**src/rtl/rs_pkg.sv**
```systemverilog
// Shared serial-link definitions: bit-rate select codes, select-to-period
// mapping for the 25 MHz clock, and the receiver FSM state encoding.
package rs_pkg;

   localparam logic [3:0] RS_SEL_1200   = 4'h0;
   localparam logic [3:0] RS_SEL_2400   = 4'h1;
   localparam logic [3:0] RS_SEL_4800   = 4'h2;
   localparam logic [3:0] RS_SEL_9600   = 4'h3;
   localparam logic [3:0] RS_SEL_19200  = 4'h4;
   localparam logic [3:0] RS_SEL_38400  = 4'h5;
   localparam logic [3:0] RS_SEL_57600  = 4'h6;
   localparam logic [3:0] RS_SEL_115200 = 4'h7;
   localparam logic [3:0] RS_SEL_230400 = 4'h8;
   localparam logic [3:0] RS_SEL_460800 = 4'h9;
   localparam logic [3:0] RS_SEL_921600 = 4'hA;

   localparam int RS_CNT_W = 15;

   typedef enum logic [2:0] {
      RX_IDLE   = 3'd0,
      RX_START  = 3'd1,
      RX_DATA   = 3'd2,
`ifdef RSRX_PARITY_EN
      RX_PARITY = 3'd3,
`endif
      RX_STOP   = 3'd4,
      RX_BREAK  = 3'd5
   } rx_state_e;

   // Unlisted select codes fall back to 9600 bps.
   function automatic logic [RS_CNT_W-1:0] bit_period(input logic [3:0] sel);
      case (sel)
         RS_SEL_1200:   bit_period = 15'd20833;
         RS_SEL_2400:   bit_period = 15'd10416;
         RS_SEL_4800:   bit_period = 15'd5208;
         RS_SEL_9600:   bit_period = 15'd2604;
         RS_SEL_19200:  bit_period = 15'd1302;
         RS_SEL_38400:  bit_period = 15'd651;
         RS_SEL_57600:  bit_period = 15'd434;
         RS_SEL_115200: bit_period = 15'd217;
         RS_SEL_230400: bit_period = 15'd108;
         RS_SEL_460800: bit_period = 15'd54;
         RS_SEL_921600: bit_period = 15'd27;
         default:       bit_period = 15'd2604;
      endcase
   endfunction

endpackage

```
**src/rtl/rs_sync2.sv**
```systemverilog
// Two-flop synchronizer for an idle-high asynchronous input; both flops
// reset to 1 so a reset never looks like a falling edge.
module rs_sync2 (
   input  logic clk,
   input  logic rst_n,
   input  logic d,
   output logic q
);

   logic meta;

   always_ff @(posedge clk or negedge rst_n) begin
      if (!rst_n) begin
         meta <= 1'b1;
         q    <= 1'b1;
      end else begin
         meta <= d;
         q    <= meta;
      end
   end

endmodule

```
**src/rtl/rs_rx_byte.sv**
```systemverilog
// UART byte receiver (8N1, or 8E1 when RSRX_PARITY_EN is defined); bit timing
// is re-anchored on every start edge. rx_state exposes the FSM state.
module rs_rx_byte
   import rs_pkg::*;
(
   input  logic       F25Clk,
   input  logic       reset_n,
   input  logic       RxD,
   input  logic [3:0] BitRateSel,
   output logic [7:0] RxData,
   output logic       RxValid,
   output logic       FrameErr,
   output logic       ParityErr,
   output logic       RxBusy,
   output rx_state_e  rx_state
);

   logic                rxs;
   logic                rxs_q;
   logic [3:0]          sel_q;
   logic [RS_CNT_W-1:0] period;
   logic [RS_CNT_W-1:0] cnt;
   logic [RS_CNT_W-1:0] target;
   logic [2:0]          bit_idx;
   logic [7:0]          shreg;
   logic                expiry;
   logic                cnt_clr;
   logic                latch_rate;
   logic                shift_en;
   logic                frame_done;
   rx_state_e           state;
   rx_state_e           state_nx;
`ifdef RSRX_PARITY_EN
   logic                par_bit;
   logic                par_load;
`endif

   rs_sync2 u_sync_rxd (
      .clk   (F25Clk),
      .rst_n (reset_n),
      .d     (RxD),
      .q     (rxs)
   );

   assign rx_state = state;
   assign target   = (state == RX_START) ? (period >> 1) : period;
   assign expiry   = (cnt == target - 15'd1);

   always_comb begin
      state_nx   = state;
      latch_rate = 1'b0;
      shift_en   = 1'b0;
      frame_done = 1'b0;
`ifdef RSRX_PARITY_EN
      par_load   = 1'b0;
`endif
      case (state)
         RX_IDLE: begin
            if (rxs_q && !rxs) begin
               state_nx   = RX_START;
               latch_rate = 1'b1;
            end
         end
         RX_START: begin
            if (expiry) state_nx = rxs ? RX_IDLE : RX_DATA;
         end
         RX_DATA: begin
            if (expiry) begin
               shift_en = 1'b1;
               if (bit_idx == 3'd7) begin
`ifdef RSRX_PARITY_EN
                  state_nx = RX_PARITY;
`else
                  state_nx = RX_STOP;
`endif
               end
            end
         end
`ifdef RSRX_PARITY_EN
         RX_PARITY: begin
            if (expiry) begin
               par_load = 1'b1;
               state_nx = RX_STOP;
            end
         end
`endif
         RX_STOP: begin
            // Returning to IDLE mid-stop-bit lets a back-to-back start edge be seen.
            if (expiry) begin
               frame_done = 1'b1;
               state_nx   = rxs ? RX_IDLE : RX_BREAK;
            end
         end
         RX_BREAK: begin
            if (rxs) state_nx = RX_IDLE;
         end
         default: state_nx = RX_IDLE;
      endcase
   end

   assign cnt_clr = (state_nx != state) || expiry || (state == RX_IDLE);

   always_ff @(posedge F25Clk or negedge reset_n) begin
      if (!reset_n) begin
         state   <= RX_IDLE;
         rxs_q   <= 1'b1;
         sel_q   <= 4'h0;
         period  <= 15'd2604;
         cnt     <= '0;
         bit_idx <= 3'd0;
         shreg   <= 8'h00;
      end else begin
         state <= state_nx;
         rxs_q <= rxs;
         sel_q <= BitRateSel;
         cnt   <= cnt_clr ? '0 : cnt + 15'd1;
         if (latch_rate) period <= bit_period(sel_q);
         if (state == RX_IDLE) bit_idx <= 3'd0;
         else if (shift_en)    bit_idx <= bit_idx + 3'd1;
         if (shift_en) shreg <= {rxs, shreg[7:1]};
      end
   end

`ifdef RSRX_PARITY_EN
   always_ff @(posedge F25Clk or negedge reset_n) begin
      if (!reset_n)      par_bit <= 1'b0;
      else if (par_load) par_bit <= rxs;
   end
`endif

   always_ff @(posedge F25Clk or negedge reset_n) begin
      if (!reset_n) begin
         RxData    <= 8'h00;
         RxValid   <= 1'b0;
         FrameErr  <= 1'b0;
         ParityErr <= 1'b0;
         RxBusy    <= 1'b0;
      end else begin
         RxValid  <= frame_done;
         FrameErr <= frame_done & ~rxs;
`ifdef RSRX_PARITY_EN
         ParityErr <= frame_done & ((^shreg) ^ par_bit);
`else
         ParityErr <= 1'b0;
`endif
         if (frame_done) RxData <= shreg;
         RxBusy <= (state_nx != RX_IDLE) && (state_nx != RX_START);
      end
   end

endmodule

```
**config.mk**
```make
export PLATFORM = asap7
export DESIGN_NAME = rs_rx_byte
export DESIGN_NICKNAME = d
export VERILOG_FILES = /design/src/rtl/rs_pkg.sv /design/src/rtl/rs_sync2.sv /design/src/rtl/rs_rx_byte.sv
export SDC_FILE = /design/constraint.sdc
export NUM_CORES = 1
export LEC_CHECK = 0
export ABC_AREA = 1
export BUFFER_PORTS_ARGS = -buffer_cell BUFx4_ASAP7_75t_R
export CORE_MARGIN = 1
export CORE_UTILIZATION = 35
export CORNER = TC
export CTS_CLUSTER_SIZE = 30
export DETAILED_ROUTE_END_ITERATION = 7
export MAX_ROUTING_LAYER = M5
export SYNTH_ARGS = -nofsm -noshare
export SYNTH_HDL_FRONTEND = slang
export SYNTH_SLANG_ARGS = --single-unit
```
**constraint.sdc**
```tcl
# times in ps, capacitances in fF
create_clock -name F25Clk -period 720 [get_ports F25Clk]
set_input_delay 144 -clock F25Clk [delete_from_list [all_inputs] [get_ports F25Clk]]
set_output_delay 144 -clock F25Clk [all_outputs]
set_load 1 [all_outputs]
```
### Yosys cells after proc, flatten, opt, wreduce, memory -nomap -nowiden

Memories as Yosys holds them, arrays and structs flattened. A register that Yosys moved wholly into a read port is not among the register bits.
Cells that the tools add are included.

| storage, ports and cells | value |
|---|---|
| flip-flop bits (word level) | 47 |
| bits in read-only memories | 240 |
| input bits | 7 |
| memories | 1 |

Memory list:

| name | depth | bits a word | rd ports | clocked after Yosys merged registers in | write ports | RTL line | source |
|---|---|---|---|---|---|---|---|
| (no name shown) | 16 | 15 | 1 | 1 | 0 | rs_pkg.sv:32 | `case (sel)` |

| cells by class | value |
|---|---|
| add/sub/neg operators | 3 |
| equality and inequality tests | 8 |
| multiplexer cells | 18 |
| bitwise gates (word level) | 2 |
| reductions and logical operators | 9 |

Operator list:

| kind | number |
|---|---|
| 15-bit two-way mux | 2 |
| 3-bit two-way mux | 9 |
| 15-bit by 1-bit adder with 15-bit output (second input constant) | 1 |
| 15-bit == test | 1 |
| 3-bit case mux with 5 select lines | 1 |
| 15-bit by 1-bit subtractor with 15-bit output (second input constant) | 1 |
| 3-bit == test (second input constant) | 3 |
| 1-bit two-way mux | 5 |
| 3-bit by 1-bit adder with 3-bit output (second input constant) | 1 |
| 3-bit by 1-bit == test with 1-bit output (second input constant) | 1 |
| 3-bit by 2-bit == test with 1-bit output (second input constant) | 1 |
| 3-bit logical NOT | 1 |
| 3-bit by 1-bit != test with 1-bit output (second input constant) | 1 |
| 3-bit != test | 1 |
| 3-bit nonzero test | 1 |
| 1-bit logical AND | 2 |
| 1-bit logical NOT | 2 |
| 1-bit logical OR | 2 |
| 2-bit two-way mux | 1 |
| 2-bit nonzero test | 1 |
| 1-bit AND | 1 |
| 1-bit inverter | 1 |

### Longest topological paths before layout

Gate-level depths: netlist (run 1).

| logic depth | value |
|---|---|
| depth after elaboration | 10 |
| gate-level depth with buffers | 20 |

### Cells and area by module

A second synthesis (run 1) with hierarchy kept.

| second synthesis, totals | value |
|---|---|
| cell total of the unflattened synthesis | 516 |
| area total of the unflattened synthesis | 68.890 um^2 |

By module, submodules not included:

| module | times used | cells an instance | area each (um^2) | seq. area each (um^2) |
|---|---|---|---|---|
| rs_rx_byte | 1 | 511 | 67.943 | 22.745 |
| rs_sync2 | 1 | 5 | 0.948 | 0.758 |

### Worst setup path before layout (run 1)

OpenSTA, ideal clock, no wires.

| timing | value |
|---|---|
| path type | register to register |
| start | register state[1] (netlist: rx_state[1]) |
| end | register cnt[10] |
| setup time | 23.3 ps |
| data arrival time | 503.1 ps |
| required time | 696.7 ps |
| slack | 193.6 ps |
| stages on the path, launching flop included | 19 |
| cell sequence | DFFASRHQNx1 INVx4 NOR2x2 NAND2x2 BUFx6f OAI21x1 NOR2x2 NAND2x1 NOR2x2 XOR2x2 AOI21x1 NAND2x1 NOR2x1 NAND2x2 NOR2x2 NOR2x1 OAI21x1 BUFx12f NOR3x2 |

| between the ends | value |
|---|---|
| word-level cells in the longest chain between the ends | 10 |

Ends and longest elaborated chain:

| item | RTL line | source |
|---|---|---|
| start, declared | rs_rx_byte.sv:31 | `rx_state_e state;` |
| start signal, assigned | rs_rx_byte.sv:113 | `state <= state_nx;` |
| 3-bit by 1-bit == test with 1-bit output | rs_rx_byte.sv:46, rs_rx_byte.sv:57 |  |
| 15-bit two-way mux | rs_rx_byte.sv:46 | `assign target = (state == RX_START) ? (period >> 1) : period;` |
| 15-bit by 1-bit subtractor with 15-bit output | rs_rx_byte.sv:47 | `assign expiry = (cnt == target - 15'd1);` |
| 15-bit == test | rs_rx_byte.sv:47 |  |
| 3-bit two-way mux (on tied branches) | rs_rx_byte.sv:89, rs_rx_byte.sv:65, rs_rx_byte.sv:68 |  |
| 3-bit case mux with 5 select lines | rs_rx_byte.sv:57 | `case (state)` |
| 3-bit != test | rs_rx_byte.sv:101 | `assign cnt_clr = (state_nx != state) \|\| expiry \|\| (state == RX_IDLE);` |
| 1-bit logical OR | rs_rx_byte.sv:101 |  |
| 1-bit logical OR (*) | rs_rx_byte.sv:101 |  |
| 15-bit two-way mux (*) | rs_rx_byte.sv:116 | `cnt <= cnt_clr ? '0 : cnt + 15'd1;` |
| end signal, assigned | rs_rx_byte.sv:116 |  |
| end, declared | rs_rx_byte.sv:22 | `logic [RS_CNT_W-1:0] cnt;` |

Every way passes the cells marked *; elsewhere a longest branch is shown, timed or not.
A chain may end at the register's enable or synchronous reset.

### Worst setup path after layout (run 1)

| timing | value |
|---|---|
| start | register state[1] (netlist: rx_state[1]) |
| end | register cnt[14] |

The elaborated chain is that of the path after synthesis.

==> impl_metrics.toml, run 1 <==
[run_status]
status = "finished, final reports clean"

[critical_path]
reg2reg_to = "cnt[14]$_DFF_PN0_"
end_kind = "flip-flop"
start_kind = "flip-flop"
cpMaxStageDelayCell = "DFFASRHQNx1"
cpMostUsedCell = "NOR2x2"
cp_num_buf_inv = 1
crit_fanout = 22
worstPathRequired_ps = 760
rrSetupSlack_ps = 88
worstSetupPathType = "reg -> reg"
reg2reg_from = "rx_state[1]$_DFF_PN0_"
reg2reg_depth = 15
arrival_ps = 672
path_cells = "INVx4, NOR2x2, NAND2x2, OAI21x1, NAND3x2, NOR2x2, XOR2x2, AOI21x1, NAND2x1, NOR2x1, NAND2x2, NOR2x2, AOI21x1, NOR3x2, NOR3x1"
critPathTopFamily = "simple AND/OR/NAND/NOR gates"
max_stage_delay_ps = 96

[sta]
fin_tns_setup_ps = 0
slew_headroom_pct = 44.2
finalHoldViolations = 0
slew_viol_final = 0
fin_crit_ps = 632
finalSetupViolCount = 0
post-route-period-util_pct = 87.7
grt_setup_unrepaired = "false"
fmax_mhz = 1580
clock_skew_ps = 4.97
tightest_slew_ps = 179

[worst_hold_path]
hp-class = "reg -> reg"
min_from = "u_sync_rxd.meta$_DFF_PN1_"
whs_path_depth = 1
whs_endpoint = "u_sync_rxd.q$_DFF_PN1_"

[grt]
globalRouteTotalUtil_pct = 7.34
grt_max_degree = 63
grt_first_pass_wirelength_mm = 1.81
grt_pass1_vias = 3744
overflow = 0

[clocking]
cts-htree-levels = 3
clock_latency_ps = 63
tritoncts = "done"
cts_setup_buffers = 0
cts_buffers = 9
hold_buffers = 0
numClockSinks = 62
clock_path_buffers = 2
path_clk_slew_ps = 24
ctsResizeCount = 0
cts_root_buffer = "BUFx4"

[floorplanning]
die_y_um = 15.7
io_pins = 22
rows = 50
die_area_um2 = 246
core_um2 = 184
start_util_pct = 35.7
die_x_um = 15.7

[run]
cap_violations = 0

[power]
netSwitchingPower_uw = 233
swShare_pct = 50.7
p_int_uw = 227
power_uw = 461
power_density_nw_per_um2 = 6280
p_comb_share_pct = 58.5
p_leak_nw = 52.0
seqPwrFrac_pct = 24.3
clock_power_share_pct = 17.2
ir_drop_uv = 1580

[layout]
multiInputGateArea_um2 = 36.8
final_common_cell = "INVx1"
final_nets = 551
layout-drive-gt1-share_pct = 20.2
n_fill_cell = 919
layout_common_cells = "INVx1 (68), DFFASRHQNx1 (62), TIEHIx1 (62), NOR2x1 (60), NAND2x1 (48)"
n_antenna_cell = 0
area_growth_pct = 11.9
seq_area_um2 = 23.5

[placed_design]
gp_congestion = 0.586
post-dp-hpwl_um = 842
portBuffers = 20

[logic_synthesis]
syn_area_um2 = 65.5
netlist_instances = 467
synth_warnings = 1
avgSynthCellArea_um2 = 0.140
yosysSeqAreaShare_pct = 35.9
ys_ff_latch = 62
yosys.cell_types.count = 39

[drt]
route.detailed.drc = 0
viasPerCell = 5.99
first_pass_iters = 2
vias = 3888
drt_wl_total_mm = 1.06
post_drt_wl_per_cell_um = 1.64
drt_iter0_drc = 96
drtAntennaViolNets = 0
power groups by stage:
stage	Sequential (mW)	Combinational (mW)	Clock (mW)
final	0.112	0.269	0.0793
after global routing	0.113	0.284	0.0842
after CTS	0.112	0.271	0.0809
after detailed placement	0.114	0.271	0
after global placement	0.114	0.269	0
after floorplan	0.111	0.253	0
worst register-to-register path, delay by kind of cell, from the launching register on:
kind,cells,stage delay [ps]
buffers and inverters,1,22
AOI/OAI and AO/OA,3,90
DFF,1,96
xor gates and xnor gates,1,40
and+or+nand+nor,10,361
area by class of cell:
type	count	area share, %
clock inverter	4	0.457
tap	100	3.98
inverter	73	4.53
tie	63	3.76
multi-input combinational	313	50.1
clock buffer	12	2.01
timing repair buffer	22	3.10
sequential	62	32.0
how the worst max path moves through the flow:
stage	cells after the start	end	startpoint
2_1_floorplan	18	cnt[10]$_DFF_PN0_	rx_state[1]$_DFF_PN0_
3_5_place_dp	16	cnt[0]$_DFF_PN0_	rx_state[1]$_DFF_PN0_
3_3_place_gp	16	cnt[0]$_DFF_PN0_	rx_state[1]$_DFF_PN0_
4_1_cts	16	cnt[0]$_DFF_PN0_	rx_state[1]$_DFF_PN0_
5_1_grt	15	cnt[14]$_DFF_PN0_	rx_state[1]$_DFF_PN0_
6_report	15	cnt[14]$_DFF_PN0_	rx_state[1]$_DFF_PN0_
metrics by stage:
step	util, %	hold WS, ps	std cells	worst slack [ps]	instance area [µm²]
2_1_floorplan	-	46.6	528	194	68.2
3_3_place_gp	38.9	48.5	633	104	71.5
3_5_place_dp	38.9	48.9	633	96.2	71.5
4_1_cts	39.9	44.9	649	91.3	73.4
5_1_grt	39.9	47.4	649	60.8	73.4
6_report	39.9	44.7	649	88.3	73.4
routing by layer:
metal	up-vias	global-route usage (%)	wire (µm)
M5	0	1.30	20
M3	121	10.9	529
M7	-	-	0
M4	22	1.68	49
M2	2192	13.7	463
M1	1553	-	-
M6	0	-	0
Yosys cell counts:
| master | number | share of area (%) |
|---|---|---|
| AND2x2 | 9 | 1.2 |
| AND3x1 | 11 | 1.5 |
| AND4x1 | 1 | 0.16 |
| AO21x1 | 38 | 5.1 |
| AO221x1 | 1 | 0.22 |
| AO22x1 | 1 | 0.20 |
| AOI211x1 | 2 | 0.53 |
| AOI21x1 | 16 | 2.8 |
| AOI22x1 | 1 | 0.22 |
| BUFx12f | 2 | 0.80 |
| BUFx2 | 7 | 0.78 |
| BUFx3 | 5 | 0.67 |
| BUFx4f | 2 | 0.36 |
| BUFx6f | 1 | 0.22 |
| DFFASRHQNx1 | 62 | 36 |
| INVx1 | 68 | 4.5 |
| INVx2 | 2 | 0.18 |
| INVx3 | 2 | 0.22 |
| INVx4 | 1 | 0.13 |
| NAND2x1 | 48 | 6.4 |
| NAND2x2 | 6 | 1.3 |
| NAND3x1 | 12 | 2.9 |
| NAND3x2 | 3 | 1.3 |
| NOR2x1 | 60 | 8.0 |
| NOR2x2 | 7 | 1.6 |
| NOR3x1 | 9 | 2.2 |
| NOR3x2 | 13 | 5.8 |
| OA211x2 | 1 | 0.18 |
| OA21x2 | 6 | 0.93 |
| OA22x2 | 1 | 0.22 |
| OAI21x1 | 37 | 6.6 |
| OAI22x1 | 1 | 0.22 |
| OR2x2 | 1 | 0.13 |
| OR3x1 | 5 | 0.67 |
| TIEHIx1 | 1 | 0.067 |
| TIELOx1 | 1 | 0.067 |
| XNOR2x2 | 3 | 0.73 |
| XOR2x1 | 2 | 0.53 |
| XOR2x2 | 18 | 4.4 |
flip-flops by register name, indices dropped and copies added (netlist names):
signal and flops:
FrameErr 1, RxBusy 1, RxData 8, RxValid 1, bit_idx 3, cnt 15, period 15, rx_state 3
rxs_q 1, sel_q 4, shreg 8, u_sync_rxd.meta 1, u_sync_rxd.q 1
kinds of logic (layout without fill, tap and decap cells):
kind of cell,Yosys count,count (layout),synth area share (%)
other,2,63,0.133
buffers and inverters,90,111,7.90
AOI/OAI and AO/OA,105,105,17.2
DFF,62,62,35.9
xor gates and xnor gates,23,23,5.67
and+or+nand+nor,185,185,33.2
Note: power is estimated with default switching activity, not from simulation.
==> inputs of run 2 (changes only) <==
- CORE_ASPECT_RATIO: unset -> 0.8
==> run 2 against run 1 <==
Against the previous run:
- final area fell by 0.80%
- sequential cell count stayed put
- global-route usage grew 0.23 points
- utilization shrank 0.60 points
- first-iteration DRC count down 39%
- sequential share of layout area grew 0.26 points
- cell count down 1.7%
- critical endpoint is now cnt[0]$_DFF_PN0_
==> impl_metrics.toml, run 2 (synthesized netlist as in run 1, its figures left out) <==
[grt]
grt_first_pass_wirelength_mm = 1.83
grt_max_degree = 63
overflow = 0
grt_pass1_vias = 3782
globalRouteTotalUtil_pct = 7.58

[drt]
route.detailed.drc = 0
drt_wl_total_mm = 1.10
route.m4.wl_um = 72
wl_m2_um = 489
drtAntennaViolNets = 0
m3_length_um = 522
first_pass_iters = 3
drt_iter0_drc = 59
vias = 3993
viasPerCell = 6.26
post_drt_wl_per_cell_um = 1.73

[power]
swShare_pct = 52.1
seqPwrFrac_pct = 24.5
clock_power_share_pct = 16.4
p_leak_nw = 51.4
netSwitchingPower_uw = 238
power_density_nw_per_um2 = 6280
p_comb_share_pct = 59.1
p_int_uw = 219
ir_drop_uv = 1700

[sta]
slew_viol_final = 0
post-route-period-util_pct = 88.3
fmax_mhz = 1570
tightest_slew_ps = 224
grt_setup_unrepaired = "false"
slew_headroom_pct = 29.9
finalSetupViolCount = 0
clock_skew_ps = 4.38
fin_crit_ps = 636
finalHoldViolations = 0
fin_tns_setup_ps = 0

[floorplanning]
die_y_um = 14.2
die_x_um = 17.3
core_um2 = 185
rows = 45
io_pins = 22
die_area_um2 = 246
start_util_pct = 35.4

[layout]
area_growth_pct = 11.0
layout-drive-gt1-share_pct = 20.1
post-route-util_pct = 39.3
multiInputGateArea_um2 = 36.8
layout_common_cells = "INVx1 (68), DFFASRHQNx1 (62), TIEHIx1 (62), NOR2x1 (60), NAND2x1 (48)"
final_nets = 550
n_fill_cell = 909
final_common_cell = "INVx1"
n_antenna_cell = 0
reg_top3 = "cnt: 15 flops, period: 15 flops"
seq_area_um2 = 23.5
stdcell_count = 638

[worst_hold_path]
hp-class = "reg -> reg"

[critical_path]
start_kind = "flip-flop"
arrival_ps = 679
end_kind = "flip-flop"
worstSetupPathType = "reg -> reg"
worstPathRequired_ps = 763
crit_fanout = 22
rrSetupSlack_ps = 84

[clocking]
hold_buffers = 0
cts_buffers = 9
cts-htree-levels = 3
tritoncts = "done"
clock_latency_ps = 64
ctsResizeCount = 0
clock_path_buffers = 2
cts_setup_buffers = 0
path_clk_slew_ps = 22
numClockSinks = 62
cts_root_buffer = "BUFx4"

[placed_design]
gp_congestion = 0.582
place_inst = 622
portBuffers = 20
post-dp-hpwl_um = 851

[run]
cap_violations = 0

[run_status]
status = "finished, final reports clean"
## run 2: final cells by class
class | count | area share (%)
Timing Repair Buffer | 21 | 2.93
Tie cell | 63 | 3.79
Sequential cell | 62 | 32.3
Clock buffer | 10 | 1.54
Inverter | 73 | 4.57
Tap cell | 90 | 3.61
Multi-Input combinational cell | 313 | 50.5
Clock inverter | 6 | 0.741
## run 2: power by group through the flow
stage                     registers [mW]  logic [mW]  clock network (mW)
after floorplan                    0.111       0.253                   0
after global placement             0.114       0.269                   0
after detailed placement           0.114       0.271                   0
after CTS                          0.112       0.271              0.0767
after global routing               0.113       0.283              0.0802
final                              0.112       0.270              0.0749
## run 2: worst paths after layout
kind | startpoint | end | cells after the start
hold / removal | u_sync_rxd.meta$_DFF_PN1_ | u_sync_rxd.q$_DFF_PN1_ | 1
max in group asynchronous | reset_n | u_sync_rxd.meta$_DFF_PN1_ | 1
min in group asynchronous | reset_n | period[0]$_DFFE_PN0P_ | 1
hold reg to reg | u_sync_rxd.meta$_DFF_PN1_ | u_sync_rxd.q$_DFF_PN1_ | 1
setup / recovery | rx_state[1]$_DFF_PN0_ | cnt[0]$_DFF_PN0_ | 15
setup reg to reg | rx_state[1]$_DFF_PN0_ | cnt[0]$_DFF_PN0_ | 15
## run 2: per-layer routing
layer  up-vias  track usage, %  part of all wire [%]
M1        1552               -                     -
M2        2298            14.1                    44
M3         123            11.2                    47
M4          20            1.72                   6.5
M5           0            1.46                   1.6
M6           0               -                     0
M7           -               -                     0
## run 2: worst max-delay path: stages, from the launching register on
cell and delay (ps):
DFFASRHQNx1 96, INVx4 22, NOR2x2 29, NAND2x2 70, OAI21x1 44, NAND3x2 53
NOR2x2 31, XOR2x2 40, AOI21x1 10, NAND2x1 15, NOR2x1 16, NAND2x2 20
NOR2x2 21, AOI21x1 29, NOR3x2 74, NOR3x1 24
## run 2: through the flow
step	instance area (µm²)	total power, mW	hold slack, ps	worst slack (ps)
global placement	71.1	0.383	48.1	104
global route	72.8	0.477	46.0	53.7
finish	72.8	0.457	44.3	84.5
detailed placement	71.1	0.385	48.3	94.2
floorplan	68.2	0.364	46.6	194
CTS	72.8	0.460	44.8	89.7
